<file path="src/rtl/updi_phy_ctrl.sv">
// updi_phy_ctrl: byte-level UPDI PHY controller in front of the UART/UPDI bridge.
// It turns sequencer bytes into 12-bit UPDI frames on uart_tx, turns frames seen
// on uart_rx back into bytes, and drives the bridge mode select.
// Frame: start(0), 8 data bits LSB first, even parity, 2 stop bits (1).
//
// Ports
//   clk, rst_n              system clock, async active-low reset
//   tx_data/valid/ready     byte to send (valid/ready handshake)
//   rx_req, rx_len          pulse in IDLE: receive rx_len bytes (0 = no-op)
//   rx_data/valid/err       received byte strobe, err on parity/stop1 fault
//   rx_timeout              pulse when no start bit arrives in time
//   break_req               pulse in IDLE: issue a BREAK
//   busy                    high in every state except IDLE
//   mode                    bridge mode select (registered)
//   uart_tx, uart_rx        bridge tx input / bridge rx output

package updi_phy_pkg;
  typedef enum logic [1:0] {
    UPDI_BRIDGE_MODE_IDLE  = 2'd0,
    UPDI_BRIDGE_MODE_TX    = 2'd1,
    UPDI_BRIDGE_MODE_RX    = 2'd2,
    UPDI_BRIDGE_MODE_BREAK = 2'd3
  } updi_bridge_mode;
endpackage

// state     | meaning
// S_IDLE    | waiting for break_req / tx_valid / rx_req
// S_BREAK   | driving BREAK for BREAK_BITS bit times
// S_TX_BITS | shifting out the 12 frame bits
// S_GUARD   | idle-high guard after the last TX frame
// S_RX_WAIT | waiting for an armed start-bit edge, timeout running
// S_RX_BITS | sampling start, data, parity and stop1 mid-bit
module updi_phy_ctrl
  import updi_phy_pkg::*;
#(
  parameter int CLKS_PER_BIT = 100,
  parameter int BREAK_BITS   = 12,
  parameter int GUARD_BITS   = 2,
  parameter int TIMEOUT_BITS = 64
) (
  input  logic            clk,
  input  logic            rst_n,
  input  logic [7:0]      tx_data,
  input  logic            tx_valid,
  output logic            tx_ready,
  input  logic            rx_req,
  input  logic [7:0]      rx_len,
  output logic [7:0]      rx_data,
  output logic            rx_valid,
  output logic            rx_err,
  output logic            rx_timeout,
  input  logic            break_req,
  output logic            busy,
  output updi_bridge_mode mode,
  output logic            uart_tx,
  input  logic            uart_rx
);

  localparam int BRK_CYC = BREAK_BITS * CLKS_PER_BIT;
  localparam int GRD_CYC = GUARD_BITS * CLKS_PER_BIT;
  localparam int TO_CYC  = TIMEOUT_BITS * CLKS_PER_BIT;
  localparam int TMR_MAX = (BRK_CYC > GRD_CYC) ? BRK_CYC : GRD_CYC;
  localparam int TW      = $clog2(TMR_MAX + 1);
  localparam int TOW     = $clog2(TO_CYC + 1);

  localparam logic [TW-1:0]  BIT_LD  = TW'(CLKS_PER_BIT - 1);
  localparam logic [TW-1:0]  HALF_LD = TW'(CLKS_PER_BIT / 2 - 1);
  localparam logic [TW-1:0]  BRK_LD  = TW'(BRK_CYC - 1);
  localparam logic [TW-1:0]  GRD_LD  = TW'(GRD_CYC - 1);
  localparam logic [TOW-1:0] TO_LD   = TOW'(TO_CYC - 1);

  typedef enum logic [2:0] {
    S_IDLE, S_BREAK, S_TX_BITS, S_GUARD, S_RX_WAIT, S_RX_BITS
  } state_t;

  state_t          state, state_nxt;
  updi_bridge_mode mode_nxt;

  logic [TW-1:0]   tmr;
  logic [TOW-1:0]  to_cnt;
  logic [3:0]      bit_cnt;
  logic [11:0]     tx_sh;
  logic [7:0]      rx_sh;
  logic            rx_par;
  logic [7:0]      rx_left;
  logic            rx_meta, rx_s;
  logic            armed;
  logic            ready_en;   // keeps tx_ready low until the first cycle after reset
  logic            tmr_tc;
  logic            take_tx, take_rx, take_brk, rx_start;

  assign tmr_tc = (tmr == '0);

  always_ff @(posedge clk or negedge rst_n) begin
    if (!rst_n) begin
      state <= S_IDLE;
      mode  <= UPDI_BRIDGE_MODE_IDLE;
    end else begin
      state <= state_nxt;
      mode  <= mode_nxt;
    end
  end

  always_comb begin
    state_nxt = state;
    take_tx   = 1'b0;
    take_rx   = 1'b0;
    take_brk  = 1'b0;
    rx_start  = 1'b0;
    case (state)
      S_IDLE: begin
        if (break_req) begin
          take_brk  = 1'b1;
          state_nxt = S_BREAK;
        end else if (tx_valid && ready_en) begin
          take_tx   = 1'b1;
          state_nxt = S_TX_BITS;
        end else if (rx_req && (rx_len != 8'd0)) begin
          take_rx   = 1'b1;
          state_nxt = S_RX_WAIT;
        end
      end
      S_BREAK: if (tmr_tc) state_nxt = S_IDLE;
      S_TX_BITS: begin
        if (tmr_tc && (bit_cnt == 4'd11)) begin
          if (tx_valid) take_tx = 1'b1;
          else          state_nxt = S_GUARD;
        end
      end
      S_GUARD: begin
        if (tx_valid) begin
          take_tx   = 1'b1;
          state_nxt = S_TX_BITS;
        end else if (rx_req && (rx_len != 8'd0)) begin
          take_rx   = 1'b1;
          state_nxt = S_RX_WAIT;
        end else if (tmr_tc) begin
          state_nxt = S_IDLE;
        end
      end
      S_RX_WAIT: begin
        if (to_cnt == '0) begin
          state_nxt = S_IDLE;
        end else if (armed && !rx_s) begin
          rx_start  = 1'b1;
          state_nxt = S_RX_BITS;
        end
      end
      S_RX_BITS: begin
        if (tmr_tc) begin
          if ((bit_cnt == 4'd0) && rx_s)
            state_nxt = S_RX_WAIT;
          else if (bit_cnt == 4'd10)
            state_nxt = (rx_left == 8'd1) ? S_IDLE : S_RX_WAIT;
        end
      end
      default: state_nxt = S_IDLE;
    endcase
  end

  always_comb begin
    busy     = (state != S_IDLE);
    tx_ready = take_tx;
    uart_tx  = (state == S_TX_BITS) ? tx_sh[0] : 1'b1;
    case (state_nxt)
      S_BREAK:              mode_nxt = UPDI_BRIDGE_MODE_BREAK;
      S_TX_BITS, S_GUARD:   mode_nxt = UPDI_BRIDGE_MODE_TX;
      S_RX_WAIT, S_RX_BITS: mode_nxt = UPDI_BRIDGE_MODE_RX;
      default:              mode_nxt = UPDI_BRIDGE_MODE_IDLE;
    endcase
  end

  always_ff @(posedge clk or negedge rst_n) begin
    if (!rst_n) begin
      tmr        <= '0;
      to_cnt     <= '0;
      bit_cnt    <= 4'd0;
      tx_sh      <= '0;
      rx_sh      <= 8'd0;
      rx_par     <= 1'b0;
      rx_left    <= 8'd0;
      rx_meta    <= 1'b0;
      rx_s       <= 1'b0;
      armed      <= 1'b0;
      ready_en   <= 1'b0;
      rx_data    <= 8'd0;
      rx_valid   <= 1'b0;
      rx_err     <= 1'b0;
      rx_timeout <= 1'b0;
    end else begin
      ready_en   <= 1'b1;
      rx_meta    <= uart_rx;
      rx_s       <= rx_meta;
      rx_valid   <= 1'b0;
      rx_err     <= 1'b0;
      rx_timeout <= 1'b0;
      if (!tmr_tc) tmr <= tmr - TW'(1);

      if (take_tx) begin
        tx_sh   <= {2'b11, ^tx_data, tx_data, 1'b0};
        tmr     <= BIT_LD;
        bit_cnt <= 4'd0;
      end else if (take_brk) begin
        tmr <= BRK_LD;
      end else if (take_rx) begin
        rx_left <= rx_len;
        to_cnt  <= TO_LD;
        armed   <= 1'b0;
      end else begin
        case (state)
          S_TX_BITS: begin
            if (tmr_tc) begin
              if (bit_cnt == 4'd11) begin
                tmr <= GRD_LD;
              end else begin
                tx_sh   <= {1'b1, tx_sh[11:1]};
                bit_cnt <= bit_cnt + 4'd1;
                tmr     <= BIT_LD;
              end
            end
          end
          S_RX_WAIT: begin
            // arming needs rx high first: the bridge drives 0 outside RX mode
            armed <= armed | rx_s;
            if (to_cnt == '0) rx_timeout <= 1'b1;
            else              to_cnt <= to_cnt - TOW'(1);
            if (rx_start) begin
              tmr     <= HALF_LD;
              bit_cnt <= 4'd0;
            end
          end
          S_RX_BITS: begin
            if (tmr_tc) begin
              tmr     <= BIT_LD;
              bit_cnt <= bit_cnt + 4'd1;
              if (bit_cnt == 4'd0) begin
                if (rx_s) armed <= 1'b1;   // start-bit glitch; timeout keeps its count
              end else if (bit_cnt <= 4'd8) begin
                rx_sh <= {rx_s, rx_sh[7:1]};
              end else if (bit_cnt == 4'd9) begin
                rx_par <= rx_s;
              end else begin
                rx_valid <= 1'b1;
                rx_data  <= rx_sh;
                rx_err   <= (^{rx_sh, rx_par}) | ~rx_s;
                rx_left  <= rx_left - 8'd1;
                to_cnt   <= TO_LD;
                armed    <= 1'b0;
              end
            end
          end
          default: ;
        endcase
      end
    end
  end

endmodule

</file>
<file path="config.mk">
export PLATFORM = asap7
export DESIGN_NAME = updi_phy_ctrl
export DESIGN_NICKNAME = d
export VERILOG_FILES = /design/src/rtl/updi_phy_ctrl.sv
export SDC_FILE = /design/constraint.sdc
export NUM_CORES = 1
export LEC_CHECK = 0
export ABC_AREA = 0
export BUFFER_PORTS_ARGS = -buffer_cell BUFx2_ASAP7_75t_R
export CAP_MARGIN = 5
export CORE_MARGIN = 1.2
export CORE_UTILIZATION = 45
export CORNER = TC
export CTS_CLUSTER_DIAMETER = 50
export DETAILED_ROUTE_END_ITERATION = 8
export PLACE_DENSITY = 0.75
export SYNTH_ARGS = -nofsm -noshare
export SYNTH_HDL_FRONTEND = slang
export SYNTH_SLANG_ARGS = --single-unit
</file>
<file path="constraint.sdc">
# times in ps, capacitances in fF
create_clock -name clk -period 540 [get_ports clk]
set_clock_uncertainty 15 [all_clocks]
set_input_delay 108 -clock clk [delete_from_list [all_inputs] [get_ports clk]]
set_output_delay 108 -clock clk [all_outputs]
set_load 1 [all_outputs]
</file>
Word-level counts from Yosys, hierarchy flattened
Index checks and enable logic that the tools add are counted.
{ "totals": {"ff_bits": 77, "input_bits": 22, "out_inout_bits": 16, "word_cells": 189} }
{ "classes": {"add_sub_neg": 4, "n_lt_le_gt_ge": 1, "n_eq_ne": 32, "n_mux": 96, "n_bitwise": 9, "n_reduce_logical": 30} }
{ "ops": {"columns": ["op", "n"], "rows": [
  ["$mux W13", 6],
  ["$mux W11", 7],
  ["$mux W12", 6],
  ["$mux W8", 7],
  ["$mux W3", 14],
  ["$mux W1", 41],
  ["$pmux W11 S3", 1],
  ["$mux W4", 7],
  ["$reduce_and A7 Y1", 4],
  ["$ne A3 B3 Y1 const B", 9],
  ["$pmux W13 S2", 1],
  ["$reduce_and A8 Y1", 3],
  ["$pmux W3 S6", 1],
  ["$logic_not A13 Y1", 1],
  ["$sub A13 B1 Y13 const B", 1],
  ["$eq A3 B2 Y1 const B", 4],
  ["$eq A3 B3 Y1 const B", 4],
  ["$eq A4 B4 Y1 const B", 3],
  ["$ne A2 B2 Y1 const B", 6],
  ["$ne A4 B4 Y1 const B", 3],
  ["$pmux W4 S3", 1],
  ["$logic_not A11 Y1", 1],
  ["$sub A11 B1 Y11 const B", 1],
  ["$reduce_xor A9 Y1", 1],
  ["other kinds (21)", 39]
]} }

Logic depth before layout (Yosys ltp)
Gate-level depths: netlist of run 1.
{ "depth": {"depth_word": 10, "mapped_depth": 9, "mapped_depth_nobuf": 7} }

Worst setup path after synthesis of run 1
No wires, ideal clock.
{ "synth_path": {"path_type": "reg2out", "startpoint": "register bit_cnt[0]", "endpoint": "output tx_ready", "arrival_time_ps": 270.0, "required_ps": 417.0, "slack_ps": 147.0, "stages_incl_launch_ff": 7, "n_path_buf": 1, "cell_sequence": "DFFASRHQNx1 > OR2x6 > OR3x2 > OR4x1 > AND2x4 > INVx2 > BUFx6f"} }
{ "synth_between": {"elab_chain_cells": 4} }
{ "synth_lines": {"columns": ["item", "line", "text"], "rows": [
  ["start: declaration", "81", "logic [3:0] bit_cnt;"],
  ["start signal: assignment", "217", "bit_cnt <= bit_cnt + 4'd1;"],
  ["start signal: assignment", "235", "bit_cnt <= bit_cnt + 4'd1;"],
  ["$eq A4 B4 Y1", "125", "if (tmr_tc && (bit_cnt == 4'd11)) begin"],
  ["$logic_and A1 B1 Y1", "125", null],
  ["$mux W1", "125", null],
  ["$pmux W1 S3", "110", "case (state)"],
  ["end: declaration", "45", "output logic tx_ready,"]
]} }
No other way between the ends.

Worst setup path in the final report of run 1
{ "layout_path": {"startpoint": "register bit_cnt[1]", "endpoint": "output tx_ready"} }
The elaborated chain is that of the path after synthesis.

==> qor.yml, run 1 <==
floorplanning:
  die_h_um: 14.7
  row_count: 44
  io-pin-count: 38
  dieWidth_um: 14.7
  start_util: 0.467
  coreArea_um2: 145
  die_area_um2: 215
timing:
  rsz0062_at_grt: "false"
  min_period_over_period: 0.969
  worstMarginPinSlew_ps: 200
  setup_viol: 0
  final-hold-violation-count: 0
  min_period_ps: 523
  timing.fmax_mhz: 1910
  fin_setup_tns_ps: 0
  relSlewSlack: 0.376
  drv_slew: 0
place:
  io_buffers: 37
  dpl-instance-area_um2: 74.3
  dp_hpwl_um: 893
  place_congestion: 0.596
  placed_cells: 652
layout:
  final_util: 0.525
  layout_common_cells: "TIEHIx1, DFFASRHQNx1, INVx1"
  drive_above_1_share: 0.298
  syn2layout_area_growth_pct: 12.4
  fin_nets: 597
  fin_area_um2: 76.1
  finalNonFillerCells: 668
  layout_commonest_cell: "TIEHIx1"
  diodes: 0
worst_setup_path:
  critPathMaxFanout: 19
  reg2reg_slack_ps: 149
  crit_type: "reg2out"
  r2r-end: "tmr[0]"
  reg2reg_from: "bit_cnt[1]"
  r2r_cells: 7
  setup.worst_path.start_class: "flip-flop"
  worst_ep_required_time_ps: 417
  worstSetupEndpoint: "tx_ready"
  worstSetupEndpointType: "primary output"
  cp_data_arrival_time_ps: 400
  cp-startpoint: "bit_cnt[1]"
global_routing:
  grt_max_degree: 46
  grt_use_total: 0.0708
  grt_pass1_wl_um: 1970
  grt_overflow_total: 0
  grt_pass1_vias: 4170
route:
  drtAntennaViolNets: 0
  dr.pass1.iters: 4
  drc: 0
  wire_per_inst_um: 1.76
  via_per_inst: 6.82
  drt_iter0_drc: 88
  via_count: 4556
  totalWireLength_um: 1180
worst_hold_path:
  hold_path_class: "in2reg"
yosys:
  synth_cells: 469
  synthTopCellsByArea: "DFFASRHQNx1, NAND2x1, OA21x2"
  ys_types: 43
  syn_area_um2: 67.7
  synth_top_area_cell: "DFFASRHQNx1"
  synth_top_area_frac: 0.431
  async_reset_ff_frac: 1.00
  ys_seq_area_frac: 0.431
  synth-main-ff-cell: "DFFASRHQNx1"
  synth_seq_cells: 77
  syn_avg_cell_area_um2: 0.144
  ys_warn_count: 1
clock_tree:
  cts_hold_buf: 0
  clockBufferDepth: 2
  cts_root_buf: "BUFx4"
  path_clk_slew_ps: 27
  cts.sinks: 77
  h-tree-depth: 3
  post-cts-setup-buffers: 0
  post_cts_resized: 0
  cts_tree: "done"
  numCtsBuffers: 9
  clkLatencyLatePin_ps: 66
outcome:
  status: "finished clean"
power_and_ir_drop:
  leakage_uw: 0.0539
  vdd_drop_max_mv: 2.28
  pwr_density_cell_nw_per_um2: 8660
  finalPower_uw: 659
run:
  cap_violations: 0
## cell type report
type                    instances  area [um2]
fillers                       728        68.8
multi-input cells             313        33.8
flip-flops and latches         77        29.2
tie cells                      78        3.41
repair buffers                 38        2.78
well taps                      88        2.57
inverters                      58        2.55
clock inverters                 7       0.933
clock buffers                   9       0.919
## report_power, final
group          internal, uW  switching [uW]
registers               211            65.7
logic                   142             133
clock network          38.1            68.5
## metrics by stage
step | hold WS [ps] | worst slack (ps)
finish | 24.4 | 17.0
global placement | 31.9 | 96.7
detailed placement | 32.4 | 94.1
floorplan | 31.6 | 147
global route | 18.2 | 2.42
CTS | 22.5 | 17.0
## critical path, stage by stage, from the launching register on
cell	delay, ps
DFFASRHQNx1	95
OR2x6	41
OR3x2	46
OR4x1	43
AND2x4	29
INVx2	40
BUFx2	34
## registers in the layout, indices dropped and copies added, names as in the netlist
name / count
mode: 2
rx_left: 8
rx_valid: 1
tmr: 11
armed: 1
rx_par: 1
rx_err: 1
bit_cnt: 4
tx_sh: 12
rx_sh: 8
rx_data: 8
rx_meta: 1
ready_en: 1
rx_s: 1
to_cnt: 13
state: 3
rx_timeout: 1
## worst min path at each step
stage | slack (ps) | depth (start not counted) | to | from
6_report | 24 | 1 | rx_meta | uart_rx
5_1_grt | 18 | 1 | rx_meta | uart_rx
4_1_cts | 22 | 1 | rx_meta | uart_rx
3_5_place_dp | 32 | 1 | rx_s | rx_meta
3_3_place_gp | 32 | 1 | rx_s | rx_meta
2_1_floorplan | 32 | 1 | rx_s | rx_meta
## cell usage after synthesis (3+ instances only)
library cell,instances
AOI21x1,20
OR2x2,9
BUFx3,5
NOR2x1,10
INVx1,57
AND4x1,14
OR3x1,21
AND3x1,24
DFFASRHQNx1,77
NAND2x1,43
OA21x2,34
BUFx2,8
AO21x2,5
OAI21x1,13
XOR2x2,6
AO21x1,23
AND5x1,3
AND2x2,17
OA22x2,3
OR4x1,7
OA211x2,18
XNOR2x2,16
NAND3x1,4
BUFx6f,6
## logic make-up (layout without fill, tap and decap cells)
| group | Yosys count | count (layout) | share of synthesized area |
|---|---|---|---|
| simple gates | 165 | 165 | 0.241 |
| compound gates | 125 | 125 | 0.203 |
| buf+inv | 78 | 112 | 0.0695 |
| flops | 77 | 77 | 0.431 |
| xor+xnor | 23 | 23 | 0.0547 |
| other cells | 1 | 78 | 0.000646 |
## routing by layer
layer	track usage	routed length (um)	part of all wire
M2	0.157	434	0.37
M3	0.144	593	0.50
M4	0.0195	109	0.093
M5	0.0257	38	0.032
M6	0	0	0
M7	0	0	0
Power figures use the tool's default switching activity.
==> run 2, diff against run 1 <==
- CAP_MARGIN: 5 -> 20
- CORE_UTILIZATION: 45 -> 60
- CTS_CLUSTER_SIZE: unset -> 25
- PLACE_DENSITY: 0.75 -> 0.92
==> run 2 against run 1 <==
  * Sequential cell count unchanged
  * Sequential share of layout area increased by 0.066 points
  * Clock power decreased by 6%
  * Combinational power increased by 2%
  * Count of clock-buffer cells in the layout increased by 2
  * Design area decreased by 0.17%
  * Register-to-register slack improved by 2 ps
  * Global-route usage increased by 1.9 points
  * Critical path depth unchanged
  * Largest power group is now combinational logic
==> qor.yml, run 2 (synthesis gave the netlist of run 1 again) <==
outcome:
  status: "finished clean"
power_and_ir_drop:
  leakage_uw: 0.0542  # +0.61%
  vdd_drop_max_mv: 3.35  # +47%
  finalPower_uw: 659  # about the same
  pwr_density_cell_nw_per_um2: 8670  # +0.12%
floorplanning:
  start_util: 0.627  # +0.160
  coreArea_um2: 108  # -25%
  io-pin-count: 38  # unchanged
  dieWidth_um: 13.0  # -11%
  die_area_um2: 170  # -21%
  die_h_um: 13.0  # -11%
  row_count: 38  # -14%
place:
  dp_hpwl_um: 899  # +0.64%
  post-place-ws_ps: 91.2  # -2.81 ps
  placed_cells: 640  # -1.8%
  io_buffers: 37  # unchanged
  place_congestion: 0.565  # -5.3%
worst_setup_path:
  crit_buf_inv: 2  # unchanged
  cp_data_arrival_time_ps: 400  # about the same
  crit_chain: "OR2x6, OR3x2, OR4x1, AND2x4, INVx2, BUFx2"
  crit_type: "reg2out"
  worst_ep_required_time_ps: 417  # about the same
  worstSetupEndpointType: "primary output"
  worst_path_largest_cell_delay_ps: 92  # -3 ps
  worst_path_dominant_cell_family: "simple AND/OR/NAND/NOR gates"
  critPathMaxFanout: 19  # unchanged
  setup.worst_path.start_class: "flip-flop"
  crit_slowest_cell: "DFFASRHQNx1"
clock_tree:
  cts_root_buf: "BUFx2"
  numCtsBuffers: 9  # unchanged
  h-tree-depth: 3  # unchanged
  path_clk_slew_ps: 41  # +14 ps
  clkLatencyLatePin_ps: 68  # +2 ps
  cts_hold_buf: 0  # unchanged
  clockBufferDepth: 2  # unchanged
  cts.sinks: 77  # unchanged
  cts_tree: "done"
global_routing:
  grt_max_degree: 48  # +4.3%
  use_m4: 0.0222  # +0.00270
  grt_pass1_vias: 4295  # +3.0%
  grt_pass1_wl_um: 1980  # +0.56%
  grt_overflow_total: 0  # unchanged
  grt_use_total: 0.0893  # +0.0185
  grtUsagem3: 0.178  # +0.0343
  m2_usage: 0.207  # +0.0506
  busiest_layer: "M2"
route:
  m2_length_um: 408  # -6.0%
  via_count: 4679  # +2.7%
  totalWireLength_um: 1190  # +1.6%
  drtAntennaViolNets: 0  # unchanged
  drt_iter0_drc: 165  # +88%
  drc: 0  # unchanged
  dr_wl_m3_um: 610  # +2.9%
  wire_per_inst_um: 1.81  # +3.0%
  via_per_inst: 7.10  # +4.1%
  wl_m4_um: 139  # +28%
  dr.pass1.iters: 4  # unchanged
layout:
  diodes: 0  # unchanged
  fin_nets: 600  # +0.50%
  syn2layout_area_growth_pct: 12.2
  final_util: 0.704  # +0.178
  largest_reg_flops: 13  # unchanged
  final.fill_count: 532  # -27%
  drive_above_1_share: 0.302  # +0.00361
  layout_commonest_cell: "TIEHIx1"
  layout_common_cells: "TIEHIx1, DFFASRHQNx1, INVx1"
  largestRegisters: "to_cnt: 13 flops, tx_sh: 12 flops, tmr: 11 flops"
  top_register: "to_cnt"
  finalNonFillerCells: 659  # -1.3%
timing:
  relSlewSlack: 0.327  # -0.0494
  timing.fmax_mhz: 1910  # about the same
  min_period_over_period: 0.968  # about the same
  setup_ws_ps: 17.3  # +0.336 ps
  drv_slew: 0  # unchanged
  final-hold-violation-count: 0  # unchanged
  worstMarginPinSlew_ps: 215  # +15.8 ps
  setup_viol: 0  # unchanged
  min_period_ps: 523  # -0.336 ps
run:
  cap_violations: 0  # unchanged
worst_hold_path:
  hold_path_class: "in2reg"
[run 2: changes by cell type in the layout (fill, tap and decap cells not counted), sizes merged]
cell	change
INV	-2
BUF	+5
[run 2: cell type report]
| cell class | instances | area, um2 | share of cell area |
|---|---|---|---|
| clock buffers | 11 | 1.06 | 0.0140 |
| clock inverters | 5 | 0.685 | 0.00902 |
| inverters | 58 | 2.55 | 0.0336 |
| multi-input cells | 313 | 33.8 | 0.444 |
| flip-flops and latches | 77 | 29.2 | 0.384 |
| well taps | 76 | 2.22 | 0.0292 |
| tie cells | 78 | 3.41 | 0.0449 |
| repair buffers | 41 | 3.11 | 0.0409 |
[run 2: power by group]
group | switching, uW | leakage [uW] | internal, uW
sequential | 66.3 | 0.0129 | 211
combinational | 136 | 0.0395 | 145
clock | 63.5 | 0.00180 | 37.6
[run 2: routing by layer]
layer	share of wire	up-vias
M7	0	-
M6	0	0
M5	0.029	0
M4	0.12	41
M3	0.51	337
M2	0.34	2555
M1	-	1746
[run 2: metrics by stage]
step | setup TNS (ps) | hold WS [ps] | instance area (um2)
4_1_cts | 0 | 14.7 | 75.7
6_report | 0 | 17.7 | 76.0
3_3_place_gp | 0 | 33.2 | 74.0
3_5_place_dp | 0 | 33.0 | 74.0
2_1_floorplan | 0 | 31.6 | 71.1
5_1_grt | -0.139 | 8.60 | 76.0
[run 2: repair_timing]
action | CTS | global route
setup buffers | 0 | 3
gates resized for setup | 0 | 0
endpoints found under the setup margin | 0 | 1
[run 2: final timing paths]
check                            from        to  slack [ps]  cells past startpoint
max                        bit_cnt[0]  tx_ready          17                      6
min                           uart_rx   rx_meta          18                      1
max reg2reg                bit_cnt[0]    tmr[0]         151                      7
min reg2reg                   rx_meta      rx_s          30                      1
max in group asynchronous       rst_n    rx_err         347                      2
min in group asynchronous       rst_n    tmr[3]          57                      1
[run 2: worst register-to-register path: stages, from the launching register on]
cell         delay, ps
DFFASRHQNx1         92
OR2x6               42
OR3x2               47
OR4x1               44
AND2x4              29
INVx2               42
OR3x1               37
OR2x2               24
==> run 3, diff against run 2 <==
- ABC_AREA: 0 -> 1
- CORE_MARGIN: 1.2 -> 0.75
==> run 3 against run 2 <==
  * Cell count up 13%
  * Global-route usage up 1.2 points
  * Hold slack better by 6.9 ps
  * Non-clock buffer count up 1
  * First-iteration DRC count down 48%
  * Critical path type unchanged
  * Sequential cell count unchanged
  * Synthesized area up 12%
  * Setup slack better by 49 ps
  * Sequential power up 5%
==> qor.yml, run 3 <==
worst_hold_path:
  hold_path_class: "in2reg"
  min_to: "rx_meta"
  hold_depth: 1  # unchanged
  hp-start: "uart_rx"
floorplanning:
  row_count: 41  # +7.9%
  io-pin-count: 38  # unchanged
  dieWidth_um: 12.7  # -2.3%
  die_area_um2: 162  # -4.6%
  start_util: 0.611  # -0.0159
  coreArea_um2: 124  # +15%
  die_h_um: 12.7  # -2.3%
global_routing:
  grt_overflow_total: 0  # unchanged
  grt_pass1_wl_um: 2140  # +8.5%
  grt_use_total: 0.101  # +0.0116
  grtUsagem3: 0.217  # +0.0388
  busiest_layer: "M2"
  use_m4: 0.0201  # -0.00204
  grt_pass1_vias: 4820  # +12%
  grt_max_degree: 48  # unchanged
  m2_usage: 0.220  # +0.0131
worst_setup_path:
  worst_ep_required_time_ps: 417  # about the same
  crit_chain: "AND3x4, NAND2x2, OAI21x1, AOI21x1, NOR2x2, BUFx2"
  r2r_cells: 8  # +1
  crit_type: "reg2out"
  reg2reg_from: "state[2]"
  r2r-end: "rx_left[1]"
  reg2reg_slack_ps: 131  # -21 ps
  crit_slowest_cell: "DFFASRHQNx1"
  worstSetupEndpointType: "primary output"
  cp_data_arrival_time_ps: 351  # -49 ps
  worst_path_largest_cell_delay_ps: 102  # +10 ps
  setup.worst_path.start_class: "flip-flop"
  critPathMaxFanout: 9  # -10
clock_tree:
  cts_hold_buf: 0  # unchanged
  clkLatencyLatePin_ps: 66  # -3 ps
  clockBufferDepth: 2  # unchanged
  h-tree-depth: 3  # unchanged
  cts.sinks: 77  # unchanged
  cts_tree: "done"
  numCtsBuffers: 9  # unchanged
  post-cts-setup-buffers: 0  # unchanged
  cts_root_buf: "BUFx4"
  path_clk_slew_ps: 26  # -15 ps
  post_cts_resized: 0  # unchanged
power_and_ir_drop:
  finalPower_uw: 845  # +28%
  vdd_drop_max_mv: 5.29  # +58%
  leakage_uw: 0.0579  # +6.8%
  switching_share: 0.452  # +0.0493
  clockPowerShare: 0.129  # -0.024
  seqPwrFrac: 0.346  # -0.074
  p_int_uw: 463  # +18%
  pwr_density_cell_nw_per_um2: 10000  # +16%
  netSwitchingPower_uw: 382  # +44%
  combPwrFrac: 0.525  # +0.099
place:
  io_buffers: 37  # unchanged
  dp_hpwl_um: 964  # +7.2%
  place_congestion: 0.614  # +8.8%
  post-place-ws_ps: 128  # +36.9 ps
layout:
  fin_nets: 681  # +14%
  largest_reg_flops: 13  # unchanged
  diodes: 0  # unchanged
  final.fill_count: 575  # +8.1%
  syn2layout_area_growth_pct: 11.4
  largestRegisters: "to_cnt: 13 flops, tx_sh: 12 flops, tmr: 11 flops"
  top_register: "to_cnt"
  layout_commonest_cell: "TIEHIx1"
  drive_above_1_share: 0.244  # -0.0579
  layout_common_cells: "TIEHIx1, DFFASRHQNx1, INVx1"
route:
  via_per_inst: 6.59  # -7.2%
  totalWireLength_um: 1280  # +6.9%
  via_count: 4913  # +5.0%
  dr.pass1.iters: 4  # unchanged
  drtAntennaViolNets: 0  # unchanged
  wire_per_inst_um: 1.71  # -5.6%
  drc: 0  # unchanged
  drt_iter0_drc: 86  # -48%
yosys:
  ys_types: 41  # -4.7%
  synth_seq_cells: 77  # unchanged
  synth_top_area_cell: "DFFASRHQNx1"
  syn_avg_cell_area_um2: 0.139  # -3.9%
  post-synth-top-count-cell: "DFFASRHQNx1"
  synthTopCellsByArea: "DFFASRHQNx1, NOR2x1, OAI21x1"
  async_reset_ff_frac: 1.00  # unchanged
  synth_top_area_frac: 0.386  # -0.0449
  ys_seq_area_frac: 0.386  # -0.0449
  synth_cells: 545  # +16%
  syn_area_um2: 75.6  # +12%
  synth_top_cells_by_count: "DFFASRHQNx1, INVx1, NOR2x1"
  ys_warn_count: 1  # unchanged
  synth-main-ff-cell: "DFFASRHQNx1"
run:
  cap_violations: 0  # unchanged
timing:
  rsz0062_at_grt: "false"
  whs_ps: 24.5  # +6.87 ps
  drv_slew: 0  # unchanged
  fin_setup_tns_ps: 0  # unchanged
  min_period_ps: 474  # -48.9 ps
  min_period_over_period: 0.877  # -0.0906
  setup_viol: 0  # unchanged
  final-hold-violation-count: 0  # unchanged
  relSlewSlack: 0.319  # -0.00710
  worstMarginPinSlew_ps: 218  # +2.27 ps
  timing.fmax_mhz: 2110  # +10%
  setup_ws_ps: 66.2  # +48.9 ps
outcome:
  status: "finished clean"
## run 3: cell count changes in the layout (fill, tap and decap cells not counted), sizes merged, moves of 8 or more
cell,before,now
NOR2,11,76
NAND2,43,61
XOR2,6,27
OAI21,13,43
AND4,15,6
INV,62,87
AO21,28,36
OR3,22,11
OA21,34,21
AND3,25,14
XNOR2,17,6
OA211,18,0
## run 3: worst max path at each step
stage / from / endpoint / slack, ps / depth (start not counted)
floorplan: tmr[0] / tx_ready / 150 / 7
global placement: tx_valid / tx_sh[9] / 139 / 8
detailed placement: tx_valid / tx_sh[9] / 128 / 8
CTS: state[0] / tx_ready / 65 / 6
global route: state[0] / tx_ready / 53 / 6
finish: state[0] / tx_ready / 66 / 6
## run 3: logic make-up (layout without fill, tap and decap cells)
kind of cell	count (synthesis)	count (layout)	share of synthesized area
AOI/OAI and AO/OA	132	132	0.192
xor gates and xnor gates	33	33	0.0700
DFF	77	77	0.386
and+or+nand+nor	205	205	0.276
buffers and inverters	97	139	0.0758
other	1	78	0.000579
## run 3: metrics by stage
stage	utilization	std cells	area (um2)
4_1_cts	0.680	746	84.2
3_5_place_dp	0.667	730	82.5
6_report	0.680	746	84.2
2_1_floorplan	-	622	79.0
3_3_place_gp	0.667	730	82.5
5_1_grt	0.680	746	84.2
## run 3: layer usage
layer | wire length, um | share of wire
M7 | 0 | 0
M6 | 0 | 0
M5 | 42 | 0.033
M4 | 95 | 0.074
M3 | 686 | 0.54
M2 | 452 | 0.35
## run 3: power by group through the flow
stage | Combinational [uW] | Sequential (uW) | Clock, uW
after detailed placement | 441 | 296 | 0
after CTS | 443 | 292 | 110
after global placement | 434 | 294 | 0
after global routing | 464 | 297 | 116
final | 444 | 292 | 109
after floorplan | 417 | 283 | 0
## run 3: worst max-delay path: cells and delay by family, from the launching register on
| family | cells | cell delay [ps] |
|---|---|---|
| compound gates | 2 | 67 |
| flops | 1 | 102 |
| buf+inv | 1 | 25 |
| simple gates | 3 | 89 |
## run 3: cell type report
cell class,count,area (um2),area share
inverters,81,3.76,0.0447
repair buffers,42,3.13,0.0372
flip-flops and latches,77,29.2,0.347
tie cells,78,3.41,0.0405
multi-input cells,370,40.6,0.483
well taps,82,2.39,0.0284
clock inverters,6,0.569,0.00675
clock buffers,10,1.09,0.0130
